$ cat config.mk
export PLATFORM = asap7
export DESIGN_NAME = call_ret_ctrl
export DESIGN_NICKNAME = d
export VERILOG_FILES = /design/src/rtl/call_ret_ctrl.sv
export SDC_FILE = /design/constraint.sdc
export NUM_CORES = 1
export LEC_CHECK = 0
export ABC_AREA = 0
export BUFFER_PORTS_ARGS = -buffer_cell BUFx2_ASAP7_75t_R
export CAP_MARGIN = 10
export CORE_MARGIN = 1.5
export CORE_UTILIZATION = 52
export CORNER = BC
export CTS_CLUSTER_DIAMETER = 5
export CTS_CLUSTER_SIZE = 14
export DETAILED_ROUTE_END_ITERATION = 10
export GPL_ROUTABILITY_DRIVEN = 0
export PLACE_DENSITY_LB_ADDON = 0.25
export SKIP_LAST_GASP = 1
export SYNTH_ARGS = -nofsm -noshare
export SYNTH_HDL_FRONTEND = slang
export SYNTH_SLANG_ARGS = --single-unit
$ cat constraint.sdc
# times in ps, capacitances in fF
create_clock -name clock -period 245 [get_ports clock]
set_input_delay 49 -clock clock [delete_from_list [all_inputs] [get_ports clock]]
set_output_delay 49 -clock clock [all_outputs]
set_load 10 [all_outputs]
$ cat src/rtl/call_ret_ctrl.sv
// rtl/call_ret_ctrl.sv - CALL/RET sequencer driving an external return-address stack
// Optional build macro: CALL_RET_UNDERFLOW_TRAP_EN (RET at empty depth faults instead of popping)
module call_ret_ctrl #(
  parameter int DEPTH = 8,
  parameter int WIDTH = 32
) (
  input  logic             clock,
  input  logic             reset,
  input  logic             isCall,
  input  logic             isRet,
  input  logic [WIDTH-1:0] pc,
  input  logic [WIDTH-1:0] target,
  input  logic [WIDTH-1:0] stackOut,
  input  logic             stackOverflow,
  output logic             writeStack,
  output logic             readStack,
  output logic [WIDTH-1:0] pcPush,
  output logic [WIDTH-1:0] npc,
  output logic             npcValid,
  output logic             busy,
  output logic             fault
);

  localparam int DW = $clog2(DEPTH + 1);
  localparam logic [DW-1:0] DEPTH_MAX = DW'(DEPTH);

  typedef enum logic [2:0] {
    IDLE,
    PUSH,
    POP,
    WAIT,
    DONE
  } state_t;

  state_t           state, state_n;
  logic [DW-1:0]    depth, depth_n;
  logic             write_stack_n, read_stack_n, npc_valid_n, fault_n;
  logic [WIDTH-1:0] pc_push_n, npc_n;

  // busy decodes straight from the state register, so it is glitch-free and edge-aligned
  assign busy = (state != IDLE);

  always_ff @(posedge clock or negedge reset) begin
    if (!reset) begin
      state      <= IDLE;
      depth      <= '0;
      writeStack <= 1'b0;
      readStack  <= 1'b0;
      npcValid   <= 1'b0;
      fault      <= 1'b0;
      pcPush     <= '0;
      npc        <= '0;
    end else begin
      state      <= state_n;
      depth      <= depth_n;
      writeStack <= write_stack_n;
      readStack  <= read_stack_n;
      npcValid   <= npc_valid_n;
      fault      <= fault_n;
      pcPush     <= pc_push_n;
      npc        <= npc_n;
    end
  end

  always_comb begin
    state_n       = state;
    depth_n       = depth;
    write_stack_n = 1'b0;
    read_stack_n  = 1'b0;
    npc_valid_n   = 1'b0;
    fault_n       = fault;
    pc_push_n     = pcPush;
    npc_n         = npc;

    unique case (state)
      IDLE: begin
        // CALL has priority; a simultaneous RET is simply dropped
        if (isCall) begin
          if ((depth == DEPTH_MAX) || stackOverflow) begin
            fault_n = 1'b1;
          end else begin
            write_stack_n = 1'b1;
            pc_push_n     = pc + WIDTH'(1);
            npc_n         = target;
            npc_valid_n   = 1'b1;
            depth_n       = depth + DW'(1);
            state_n       = PUSH;
          end
        end else if (isRet) begin
`ifdef CALL_RET_UNDERFLOW_TRAP_EN
          if (depth == '0) begin
            fault_n = 1'b1;
          end else begin
            read_stack_n = 1'b1;
            depth_n      = depth - DW'(1);
            state_n      = POP;
          end
`else
          read_stack_n = 1'b1;
          if (depth != '0) depth_n = depth - DW'(1);
          state_n = POP;
`endif
        end
      end
      PUSH: state_n = IDLE;
      POP:  state_n = WAIT;
      WAIT: begin
        // stack data becomes valid one cycle after the pop strobe
        npc_n       = stackOut;
        npc_valid_n = 1'b1;
        state_n     = DONE;
      end
      DONE: state_n = IDLE;
      default: state_n = IDLE;
    endcase
  end

endmodule

==> impl_metrics.env, run 1 <==
export IMPL_outcome="completed"
export IMPL_grt_first_pass_wirelength_mm=2.366
export IMPL_timing_setup_critical_path_class="flop to flop"
export IMPL_numCtsBuffers=9
export IMPL_rows=40
export IMPL_n_antenna_cell=0
export IMPL_minimum_period_implied_by_the_final_worst_setup_slack_ps=224.4
export IMPL_routed_wire_length_per_instance_um=1.899
export IMPL_cell_internal_power_dissipation_w=0.001800
export IMPL_grt_ovfl_total=0
export IMPL_cts_hold_repair_buffers=0
export IMPL_critical_path_required_ps=278
export IMPL_final_design_area_no_fill_um2=83.65
export IMPL_worst_hold_path_type="primary input to asynchronous set/reset pin"
export IMPL_syn_area_per_cell_um2=0.1354
export IMPL_timing_critical_path_arrival_ps=257
export IMPL_syn_instance_count=474
export IMPL_drt_total_wl_mm=1.534
export IMPL_buffer_ports_inserted=169
export IMPL_layout_drive_gt1_share=0.5014
export IMPL_grt_max_degree=33
export IMPL_design_die_area_um2=199.0
export IMPL_tritoncts="built"
export IMPL_routedLengthm2_um=582
export IMPL_ff2ff_path_depth=8
export IMPL_critical_path_reg2reg_endpoint="npc[23]$_DFFE_PN0P_"
export IMPL_part_of_the_power_in_combinational_logic=0.627
export IMPL_wl_m4_um=176
export IMPL_power_density_nw_per_um2=40030
export IMPL_clock_tree_sinks=75
export IMPL_worstPathMaxFanout=18
export IMPL_cts_buffer_depth=2
export IMPL_synthesis_area_um2=64.17
export IMPL_power_clock_fraction=0.093
export IMPL_place_area_um2=81.97
export IMPL_flop2flop_setup_slack_ps=21
export IMPL_rsz_0062_raised_after_global_routing="false"
export IMPL_power_switching_w=0.001548
export IMPL_drt_pass1_iterations=3
export IMPL_final_setup_viol_count=0
export IMPL_route_antenna_remaining_nets=0
export IMPL_power_leakage_nw=46.29
export IMPL_start_util=0.5367
export IMPL_tns_ps=0
export IMPL_detailed_place_hpwl_mm=1.235
export IMPL_crit_path_end_kind="flop"
export IMPL_boundaryPins=170
export IMPL_htree_levels=3
export IMPL_yosysUniqueCellTypes=29
export IMPL_timing_final_crit_share=0.9161
export IMPL_route_m3_wl_um=673
export IMPL_worst_slew_pin_slew_ps=107.4
export IMPL_first_iter_violations=115
export IMPL_layout_core_utilization=0.6996
export IMPL_ys_seq_area_frac=0.4431
export IMPL_cts_root_buf="BUFx4_ASAP7_75t_R"
export IMPL_gr_usage_all_layers=0.09219
export IMPL_post_cts_setup_buffer_count=0
export IMPL_cts_resized=0
export IMPL_seqPwrFrac=0.280
export IMPL_worstSkewPairLatency_ps=46
export IMPL_clock_fmax_ghz=4.456
export IMPL_worst_r2r_startpoint="state[2]$_DFFE_PN0P_"
export IMPL_slew_violations=0
export IMPL_clock_slew_seen_by_the_registers_of_the_worst_setup_and_hold_paths_ps=17
export IMPL_synth_seq_cells=75
export IMPL_max_slew_margin=0.6644
export IMPL_vias_per_cell=6.337
export IMPL_vdd_drop_max_mv=20.12
export IMPL_crit_path_launch_type="flop"
export IMPL_die_width_um=14.11
export IMPL_die_height_um=14.11
export IMPL_via_count_of_the_first_global_routing_pass=4779
export IMPL_sw_frac_of_total=0.4625
export IMPL_synth_top_flop_cell="DFFASRHQNx1_ASAP7_75t_R"
export IMPL_drc_violation_count_after_routing=0
export IMPL_final_setup_skew_ps=2.575
export IMPL_timing_final_hold_violations=0
export IMPL_ys_warn_count=1
export IMPL_async_reset_ff_frac=1.000
export IMPL_core_area_um2=119.6
export IMPL_routed_via_count=5120
export IMPL_area_growth_synth_to_final_pct=30.36
export IMPL_finish_net_count=826
export IMPL_max_cap_violations=0
==> cell type report <==
cell class	instances	area [um^2]
tie	75	3.281
tap	80	2.333
sequential	75	28.43
multi-input combinational	298	30.33
fill	645	35.91
inverter	79	3.499
clock buffer	14	1.604
timing repair buffer	186	14.10
clock inverter	1	0.07290
==> worst max path at each step <==
stage / from / cells past startpoint / endpoint / slack, ps
final: state[2]$_DFFE_PN0P_ / 8 / npc[23]$_DFFE_PN0P_ / 21
after detailed placement: pc[5] / 6 / pcPush[27]$_DFFE_PN0P_ / 15
after global routing: state[0]$_DFFE_PN0P_ / 8 / npc[4]$_DFFE_PN0P_ / 15
after CTS: state[2]$_DFFE_PN0P_ / 8 / npc[28]$_DFFE_PN0P_ / 21
after global placement: pc[0] / 6 / pcPush[27]$_DFFE_PN0P_ / 18
after floorplan: state[2]$_DFFE_PN0P_ / 8 / pcPush[29]$_DFFE_PN0P_ / 21
==> placed cells by master, fill, tap and decap left out, types with 2 or more instances in the layout <==
master	instances
XOR2x2_ASAP7_75t_R	21
AND4x1_ASAP7_75t_R	16
OAI21x1_ASAP7_75t_R	6
BUFx6f_ASAP7_75t_R	5
BUFx2_ASAP7_75t_R	172
BUFx12_ASAP7_75t_R	2
INVx3_ASAP7_75t_R	2
OA21x2_ASAP7_75t_R	64
XNOR2x2_ASAP7_75t_R	8
OA211x2_ASAP7_75t_R	4
INVx1_ASAP7_75t_R	77
OR3x1_ASAP7_75t_R	32
BUFx3_ASAP7_75t_R	12
AO21x1_ASAP7_75t_R	5
OR2x2_ASAP7_75t_R	25
DFFASRHQNx1_ASAP7_75t_R	75
TIEHIx1_ASAP7_75t_R	75
BUFx4_ASAP7_75t_R	9
NAND2x1_ASAP7_75t_R	7
NOR2x1_ASAP7_75t_R	35
AOI21x1_ASAP7_75t_R	4
AND5x1_ASAP7_75t_R	8
AND3x1_ASAP7_75t_R	20
AND2x2_ASAP7_75t_R	38
==> critical path: stages (launching register included) <==
cell and delay, ps:
DFFASRHQNx1_ASAP7_75t_R 53, AND3x4_ASAP7_75t_R 26, INVx2_ASAP7_75t_R 6, OR3x2_ASAP7_75t_R 27
INVx3_ASAP7_75t_R 14, BUFx3_ASAP7_75t_R 30, AND2x2_ASAP7_75t_R 21, OR3x1_ASAP7_75t_R 12
OA21x2_ASAP7_75t_R 15
==> power by group through the flow <==
stage,sequential (W),clock [W],combinational (W)
detailed placement,0.000952,0,0.00210
finish,0.000937,0.000313,0.00210
floorplan,0.000947,0,0.00171
CTS,0.000939,0.000317,0.00211
global placement,0.000947,0,0.00209
global route,0.000949,0.000331,0.00217
==> registers in the layout (all words and copies together), names as in the netlist <==
register    flops
writeStack      1
state           3
fault           1
readStack       1
pcPush         32
npc            32
depth           4
npcValid        1
==> per-stage QoR <==
step | setup slack (ps) | hold slack (ps) | cells | total power [W]
6_report | 20.57 | 11.31 | 808 | 0.003348
4_1_cts | 21.40 | 12.00 | 808 | 0.003365
3_3_place_gp | 17.73 | 39.68 | 793 | 0.003034
3_5_place_dp | 14.92 | 39.59 | 793 | 0.003055
2_1_floorplan | 20.91 | 32.10 | 548 | 0.002653
5_1_grt | 14.86 | 10.84 | 808 | 0.003446
==> cells in the mapped netlist (all sizes together) (5+ instances only) <==
cell type | instances | area (um^2)
INV | 79 | 3.499
DFFASRHQN | 75 | 28.43
OA21 | 64 | 6.532
AND2 | 38 | 3.324
NOR2 | 35 | 3.062
OR3 | 33 | 2.901
OR2 | 25 | 2.187
AND3 | 21 | 1.954
BUF | 21 | 1.866
XOR2 | 21 | 3.368
AND4 | 16 | 1.633
AND5 | 8 | 0.9331
XNOR2 | 8 | 1.283
NAND2 | 7 | 0.6124
OAI21 | 6 | 0.6998
AO21 | 5 | 0.4374
==> layer usage <==
| layer | vias to the layer above | part of all wire | GRT usage |
|---|---|---|---|
| M6 | 0 | 0 | 0 |
| M1 | 1946 | - | - |
| M4 | 101 | 0.11 | 0.03287 |
| M3 | 396 | 0.44 | 0.1696 |
| M2 | 2677 | 0.38 | 0.2132 |
| M7 | - | 0 | 0 |
| M5 | 0 | 0.066 | 0.04012 |
==> cell families (layout without fill, tap and decap cells) <==
logic type	count (synthesis)	in the layout	share of synthesized area
flip-flops	75	75	0.4431
AND/OR/NAND/NOR	185	185	0.2629
AO/OA/AOI/OAI	83	83	0.1341
XOR/XNOR	29	29	0.07248
adder cells (fa/ha/maj)	1	1	0.003181
other	1	75	0.0006817
buffers and inverters	100	280	0.08362
Note: power is estimated with default switching activity, not from simulation.
==> inputs of run 2 (changes only) <==
--- a/config.mk
+++ b/config.mk
@@ -10,8 +10,9 @@
 export CAP_MARGIN = 10
 export CORE_MARGIN = 1.5
-export CORE_UTILIZATION = 52
+export CORE_UTILIZATION = 53
 export CORNER = BC
+export CTS_BUF_LIST = BUFx4_ASAP7_75t_R BUFx8_ASAP7_75t_R
 export CTS_CLUSTER_DIAMETER = 5
-export CTS_CLUSTER_SIZE = 14
+export CTS_CLUSTER_SIZE = 28
 export DETAILED_ROUTE_END_ITERATION = 10
 export GPL_ROUTABILITY_DRIVEN = 0
--- a/constraint.sdc
+++ b/constraint.sdc
@@ -3,3 +3,3 @@
 set_input_delay 49 -clock clock [delete_from_list [all_inputs] [get_ports clock]]
 set_output_delay 49 -clock clock [all_outputs]
-set_load 10 [all_outputs]
+set_load 0.5 [all_outputs]
==> run 2 against run 1 <==
Effect of this change: sequential share of layout area hardly changed; setup slack worse by 2.3 ps; combinational power is 36% lower; die area is 1.5% lower; core utilization is 0.73 points higher; flip-flop and latch count stayed put; via count is 1.2% higher; largest power group unchanged; largest cell class unchanged; highest routed layer unchanged; first-iteration DRC count is 16% lower.
==> impl_metrics.env, run 2 (synthesized netlist as in run 1, its figures left out) <==
export IMPL_timing_final_crit_share=0.9253
export IMPL_timing_critical_path_arrival_ps=260
export IMPL_vias_per_cell=6.402
export IMPL_timing_final_hold_violations=0
export IMPL_max_cap_violations=0
export IMPL_critical_path_top_delay_family="simple AND/OR/NAND/NOR gates"
export IMPL_flop2flop_setup_slack_ps=18
export IMPL_via_count_of_the_first_global_routing_pass=4908
export IMPL_htree_levels=3
export IMPL_max_slew_margin=0.7618
export IMPL_clock_tree_sinks=75
export IMPL_mostFrequentLayoutCells="169 x BUFx2_ASAP7_75t_R, 77 x INVx1_ASAP7_75t_R, 75 x DFFASRHQNx1_ASAP7_75t_R, 75 x TIEHIx1_ASAP7_75t_R, 64 x OA21x2_ASAP7_75t_R"
export IMPL_die_width_um=14.00
export IMPL_drt_total_wl_mm=1.571
export IMPL_route_antenna_remaining_nets=0
export IMPL_die_height_um=14.00
export IMPL_cts_hold_repair_buffers=0
export IMPL_outcome="completed"
export IMPL_worst_hold_path_type="primary input to asynchronous set/reset pin"
export IMPL_vdd_drop_max_mv=14.95
export IMPL_critPathSlowestCell="DFFASRHQNx1_ASAP7_75t_R"
export IMPL_worstPathMaxFanout=23
export IMPL_finish_net_count=826
export IMPL_routedLengthm2_um=546
export IMPL_power_density_nw_per_um2=30940
export IMPL_design_die_area_um2=196.1
export IMPL_ff2ff_path_depth=8
export IMPL_final_setup_skew_ps=3.055
export IMPL_post_cts_setup_buffer_count=0
export IMPL_clock_slew_seen_by_the_registers_of_the_worst_setup_and_hold_paths_ps=18
export IMPL_tns_ps=0
export IMPL_top_layer_used_by_detailed_routing="M5"
export IMPL_cts_buffer_depth=2
export IMPL_start_util=0.5420
export IMPL_reg_top3="npc: 32 flops, pcPush: 32 flops, depth: 4 flops"
export IMPL_crit_path_start="depth[0]$_DFFE_PN0P_"
export IMPL_rows=40
export IMPL_drt_pass1_iterations=3
export IMPL_crit_path_end_kind="flop"
export IMPL_gr_usage_all_layers=0.09619
export IMPL_grt_max_degree=34
export IMPL_critical_path_reg2reg_endpoint="pcPush[29]$_DFFE_PN0P_"
export IMPL_cts_resized=0
export IMPL_crit_path_frequent_cell="BUFx6f_ASAP7_75t_R"
export IMPL_slew_violations=0
export IMPL_clock_fmax_ghz=4.411
export IMPL_route_m3_wl_um=700
export IMPL_place_area_um2=81.97
export IMPL_crit_path_launch_type="flop"
export IMPL_critical_path_buf_inv_count=3
export IMPL_tritoncts="built"
export IMPL_worst_slew_pin_slew_ps=76.23
export IMPL_boundaryPins=170
export IMPL_final_setup_viol_count=0
export IMPL_worstSkewPairLatency_ps=47
export IMPL_cp_cell_sequence="AND3x1 > AO21x1 > OR3x2 > INVx3 > BUFx6f > BUFx6f > OR2x2 > OA21x2"
export IMPL_rsz_0062_raised_after_global_routing="false"
export IMPL_cts_root_buf="BUFx4_ASAP7_75t_R"
export IMPL_routed_wire_length_per_instance_um=1.942
export IMPL_core_area_um2=118.4
export IMPL_layout_drive_gt1_share=0.5021
export IMPL_area_growth_synth_to_final_pct=30.42
export IMPL_power_leakage_nw=46.33
export IMPL_first_iter_violations=97
export IMPL_routed_via_count=5179
export IMPL_n_antenna_cell=0
export IMPL_numCtsBuffers=9
export IMPL_final_common_cell="BUFx2_ASAP7_75t_R"
export IMPL_timing_setup_critical_path_class="flop to flop"
export IMPL_grt_first_pass_wirelength_mm=2.448
export IMPL_slowest_delay_ps=53
export IMPL_drc_violation_count_after_routing=0
export IMPL_detailed_place_hpwl_mm=1.257
export IMPL_final_design_area_no_fill_um2=83.69
export IMPL_buffer_ports_inserted=169
export IMPL_wl_m4_um=210
export IMPL_minimum_period_implied_by_the_final_worst_setup_slack_ps=226.7
export IMPL_worst_r2r_startpoint="depth[0]$_DFFE_PN0P_"
export IMPL_critical_path_required_ps=278
export IMPL_grt_ovfl_total=0
## run 2: worst max-delay path by stage
stage	endpoint	slack [ps]	cells past startpoint
floorplan	pcPush[29]$_DFFE_PN0P_	28	8
global placement	pcPush[28]$_DFFE_PN0P_	24	6
detailed placement	pcPush[26]$_DFFE_PN0P_	20	6
CTS	pcPush[22]$_DFFE_PN0P_	20	8
global route	pcPush[21]$_DFFE_PN0P_	14	8
finish	pcPush[29]$_DFFE_PN0P_	18	8
## run 2: layout make-up
| cell class | count | area (um^2) |
|---|---|---|
| Clock buffer | 12 | 1.443 |
| Clock inverter | 4 | 0.2770 |
| Fill cell | 666 | 34.70 |
| Inverter | 79 | 3.499 |
| Multi-Input combinational cell | 298 | 30.33 |
| Sequential cell | 75 | 28.43 |
| Tap cell | 80 | 2.333 |
| Tie cell | 75 | 3.281 |
| Timing Repair Buffer | 186 | 14.10 |
## run 2: stage by stage
step	util	setup WS [ps]	hold WS [ps]	power, W	instances
4_1_cts	0.7069	20.40	10.92	0.002606	809
5_1_grt	0.7069	13.56	8.845	0.002688	809
2_1_floorplan	-	27.61	32.10	0.001902	548
6_report	0.7069	18.30	9.594	0.002590	809
3_3_place_gp	0.6924	23.97	39.47	0.002273	793
3_5_place_dp	0.6924	19.92	41.18	0.002296	793
## run 2: metal layers
layer  track usage  vias up
M7               0        -
M6               0        0
M5         0.04569        0
M4         0.03464      109
M3          0.1793      412
M2          0.2165     2711
M1               -     1947
## run 2: power breakdown
part	leakage, nW	internal, W	switching, W	total [W]
Combinational	36.0	0.000810	0.000525	0.00134
Clock	1.32	0.000150	0.000163	0.000313
Sequential	8.98	0.000813	0.000129	0.000941
==> inputs of run 3 (changes only) <==
- CORE_ASPECT_RATIO: default -> 1.75
- SLEW_MARGIN: default -> 25
- TNS_END_PERCENT: default -> 1
==> run 3 against run 2 <==
Effect of this change: final area is 0.54% higher; final cell count is 3.0% higher; register-to-register slack worse by 6 ps; count of clock-buffer cells in the layout is 2 lower; power is 1.6% lower; largest cell class unchanged; critical path depth stayed put.
==> impl_metrics.env, run 3 (synthesized netlist as in run 1, its figures left out) <==
export IMPL_clock_slew_seen_by_the_registers_of_the_worst_setup_and_hold_paths_ps=19
export IMPL_cts_resized=0
export IMPL_layout_drive_gt1_share=0.5007
export IMPL_clock_fmax_ghz=4.304
export IMPL_n_antenna_cell=0
export IMPL_crit_path_launch_type="flop"
export IMPL_reg_top3="npc: 32 flops, pcPush: 32 flops, depth: 4 flops"
export IMPL_mostFrequentLayoutCells="169 x BUFx2_ASAP7_75t_R, 77 x INVx1_ASAP7_75t_R, 75 x DFFASRHQNx1_ASAP7_75t_R, 75 x TIEHIx1_ASAP7_75t_R, 64 x OA21x2_ASAP7_75t_R"
export IMPL_max_cap_violations=0
export IMPL_number_of_placed_cells_counting_well_taps=818
export IMPL_worstSkewPairLatency_ps=47
export IMPL_numCtsBuffers=9
export IMPL_crit_path_end_kind="flop"
export IMPL_drc_violation_count_after_routing=0
export IMPL_grt_max_degree=38
export IMPL_die_height_um=17.56
export IMPL_htree_levels=3
export IMPL_tritoncts="built"
export IMPL_core_area_um2=118.2
export IMPL_critical_path_reg2reg_endpoint="npc[7]$_DFFE_PN0P_"
export IMPL_worst_hold_path_type="primary input to asynchronous set/reset pin"
export IMPL_ff2ff_path_depth=8
export IMPL_route_m3_wl_um=761
export IMPL_worst_slew_pin_slew_ps=99.51
export IMPL_flop2flop_setup_slack_ps=13
export IMPL_design_die_area_um2=198.7
export IMPL_final_common_cell="BUFx2_ASAP7_75t_R"
export IMPL_first_iter_violations=105
export IMPL_max_slew_margin=0.6890
export IMPL_power_density_nw_per_um2=30290
export IMPL_drt_pass1_iterations=4
export IMPL_timing_critical_path_arrival_ps=265
export IMPL_vias_per_cell=6.074
export IMPL_post_cts_setup_buffer_count=0
export IMPL_timing_final_hold_violations=0
export IMPL_die_width_um=11.32
export IMPL_timing_setup_critical_path_class="flop to flop"
export IMPL_area_growth_synth_to_final_pct=31.13
export IMPL_finish_net_count=825
export IMPL_outcome="completed"
export IMPL_drt_total_wl_mm=1.562
export IMPL_worst_r2r_startpoint="depth[0]$_DFFE_PN0P_"
export IMPL_vdd_drop_max_mv=7.283
export IMPL_final_setup_viol_count=0
export IMPL_final_setup_skew_ps=3.634
export IMPL_finalNonFillerCells=833
export IMPL_power_leakage_nw=46.07
export IMPL_critical_path_required_ps=278
export IMPL_clock_tree_sinks=75
export IMPL_cts_root_buf="BUFx4_ASAP7_75t_R"
export IMPL_tns_ps=0
export IMPL_routed_via_count=5060
export IMPL_grt_ovfl_total=0
export IMPL_detailed_place_hpwl_mm=1.283
export IMPL_grt_first_pass_wirelength_mm=2.417
export IMPL_route_antenna_remaining_nets=0
export IMPL_boundaryPins=170
export IMPL_start_util=0.5427
export IMPL_minimum_period_implied_by_the_final_worst_setup_slack_ps=232.3
export IMPL_rsz_0062_raised_after_global_routing="false"
export IMPL_buffer_ports_inserted=169
export IMPL_num_fill_cells=646
export IMPL_cts_hold_repair_buffers=0
export IMPL_wl_m4_um=175
export IMPL_worstPathMaxFanout=37
export IMPL_rows=53
export IMPL_routedLengthm2_um=490
export IMPL_routed_wire_length_per_instance_um=1.875
export IMPL_gr_usage_all_layers=0.09543
export IMPL_cts_buffer_depth=2
export IMPL_final_hold_worst_slack_ps=8.531
export IMPL_via_count_of_the_first_global_routing_pass=4977
export IMPL_timing_final_crit_share=0.9482
export IMPL_slew_violations=0
run 3: per-stage QoR:
stage               worst slack [ps]  instance area (um^2)    util  total power, W
detailed placement             18.69                 82.70  0.6995        0.002294
global route                   7.985                 84.14  0.7117        0.002643
CTS                            18.44                 84.14  0.7117        0.002567
finish                         12.68                 84.14  0.7117        0.002548
global placement               22.21                 82.70  0.6995        0.002268
floorplan                      27.61                 67.40       -        0.001902
run 3: worst max path at each step:
stage	startpoint	end	slack, ps	cells after the start
final	depth[0]$_DFFE_PN0P_	npc[7]$_DFFE_PN0P_	13	8
after global routing	depth[0]$_DFFE_PN0P_	npc[5]$_DFFE_PN0P_	8	8
after CTS	depth[0]$_DFFE_PN0P_	npc[7]$_DFFE_PN0P_	18	8
after detailed placement	pc[5]	pcPush[27]$_DFFE_PN0P_	19	7
after global placement	pc[5]	pcPush[27]$_DFFE_PN0P_	22	7
after floorplan	depth[1]$_DFFE_PN0P_	pcPush[29]$_DFFE_PN0P_	28	8
run 3: area by class of cell:
cell class	instances	area [um^2]	area share
clock buffers	10	1.094	0.01300
inverters	79	3.499	0.04159
clock inverters	5	0.3499	0.004159
flip-flops and latches	75	28.43	0.3379
tie cells	75	3.281	0.03899
well taps	106	3.091	0.03674
multi-input cells	298	30.33	0.3604
repair buffers	185	14.07	0.1672
run 3: routing by layer:
layer  vias to the layer above  part of all wire  global-route usage
M1                        1944                 -                   -
M2                        2654              0.31              0.1878
M3                         348              0.49              0.1971
M4                         112              0.11             0.03278
M5                           2             0.086             0.05028
M6                           0                 0                   0
M7                           -                 0                   0
run 3: critical path: stages, from the launching register on:
cell	delay [ps]
DFFASRHQNx1_ASAP7_75t_R	54
AND3x1_ASAP7_75t_R	20
AO21x1_ASAP7_75t_R	18
OR3x2_ASAP7_75t_R	29
INVx3_ASAP7_75t_R	10
BUFx6f_ASAP7_75t_R	21
AND2x2_ASAP7_75t_R	23
OR3x1_ASAP7_75t_R	12
OA21x2_ASAP7_75t_R	16
run 3: power by group:
part	total (W)	internal [W]	switching [W]
logic	0.00133	0.000808	0.000524
registers	0.000939	0.000813	0.000127
clock network	0.000277	0.000115	0.000162
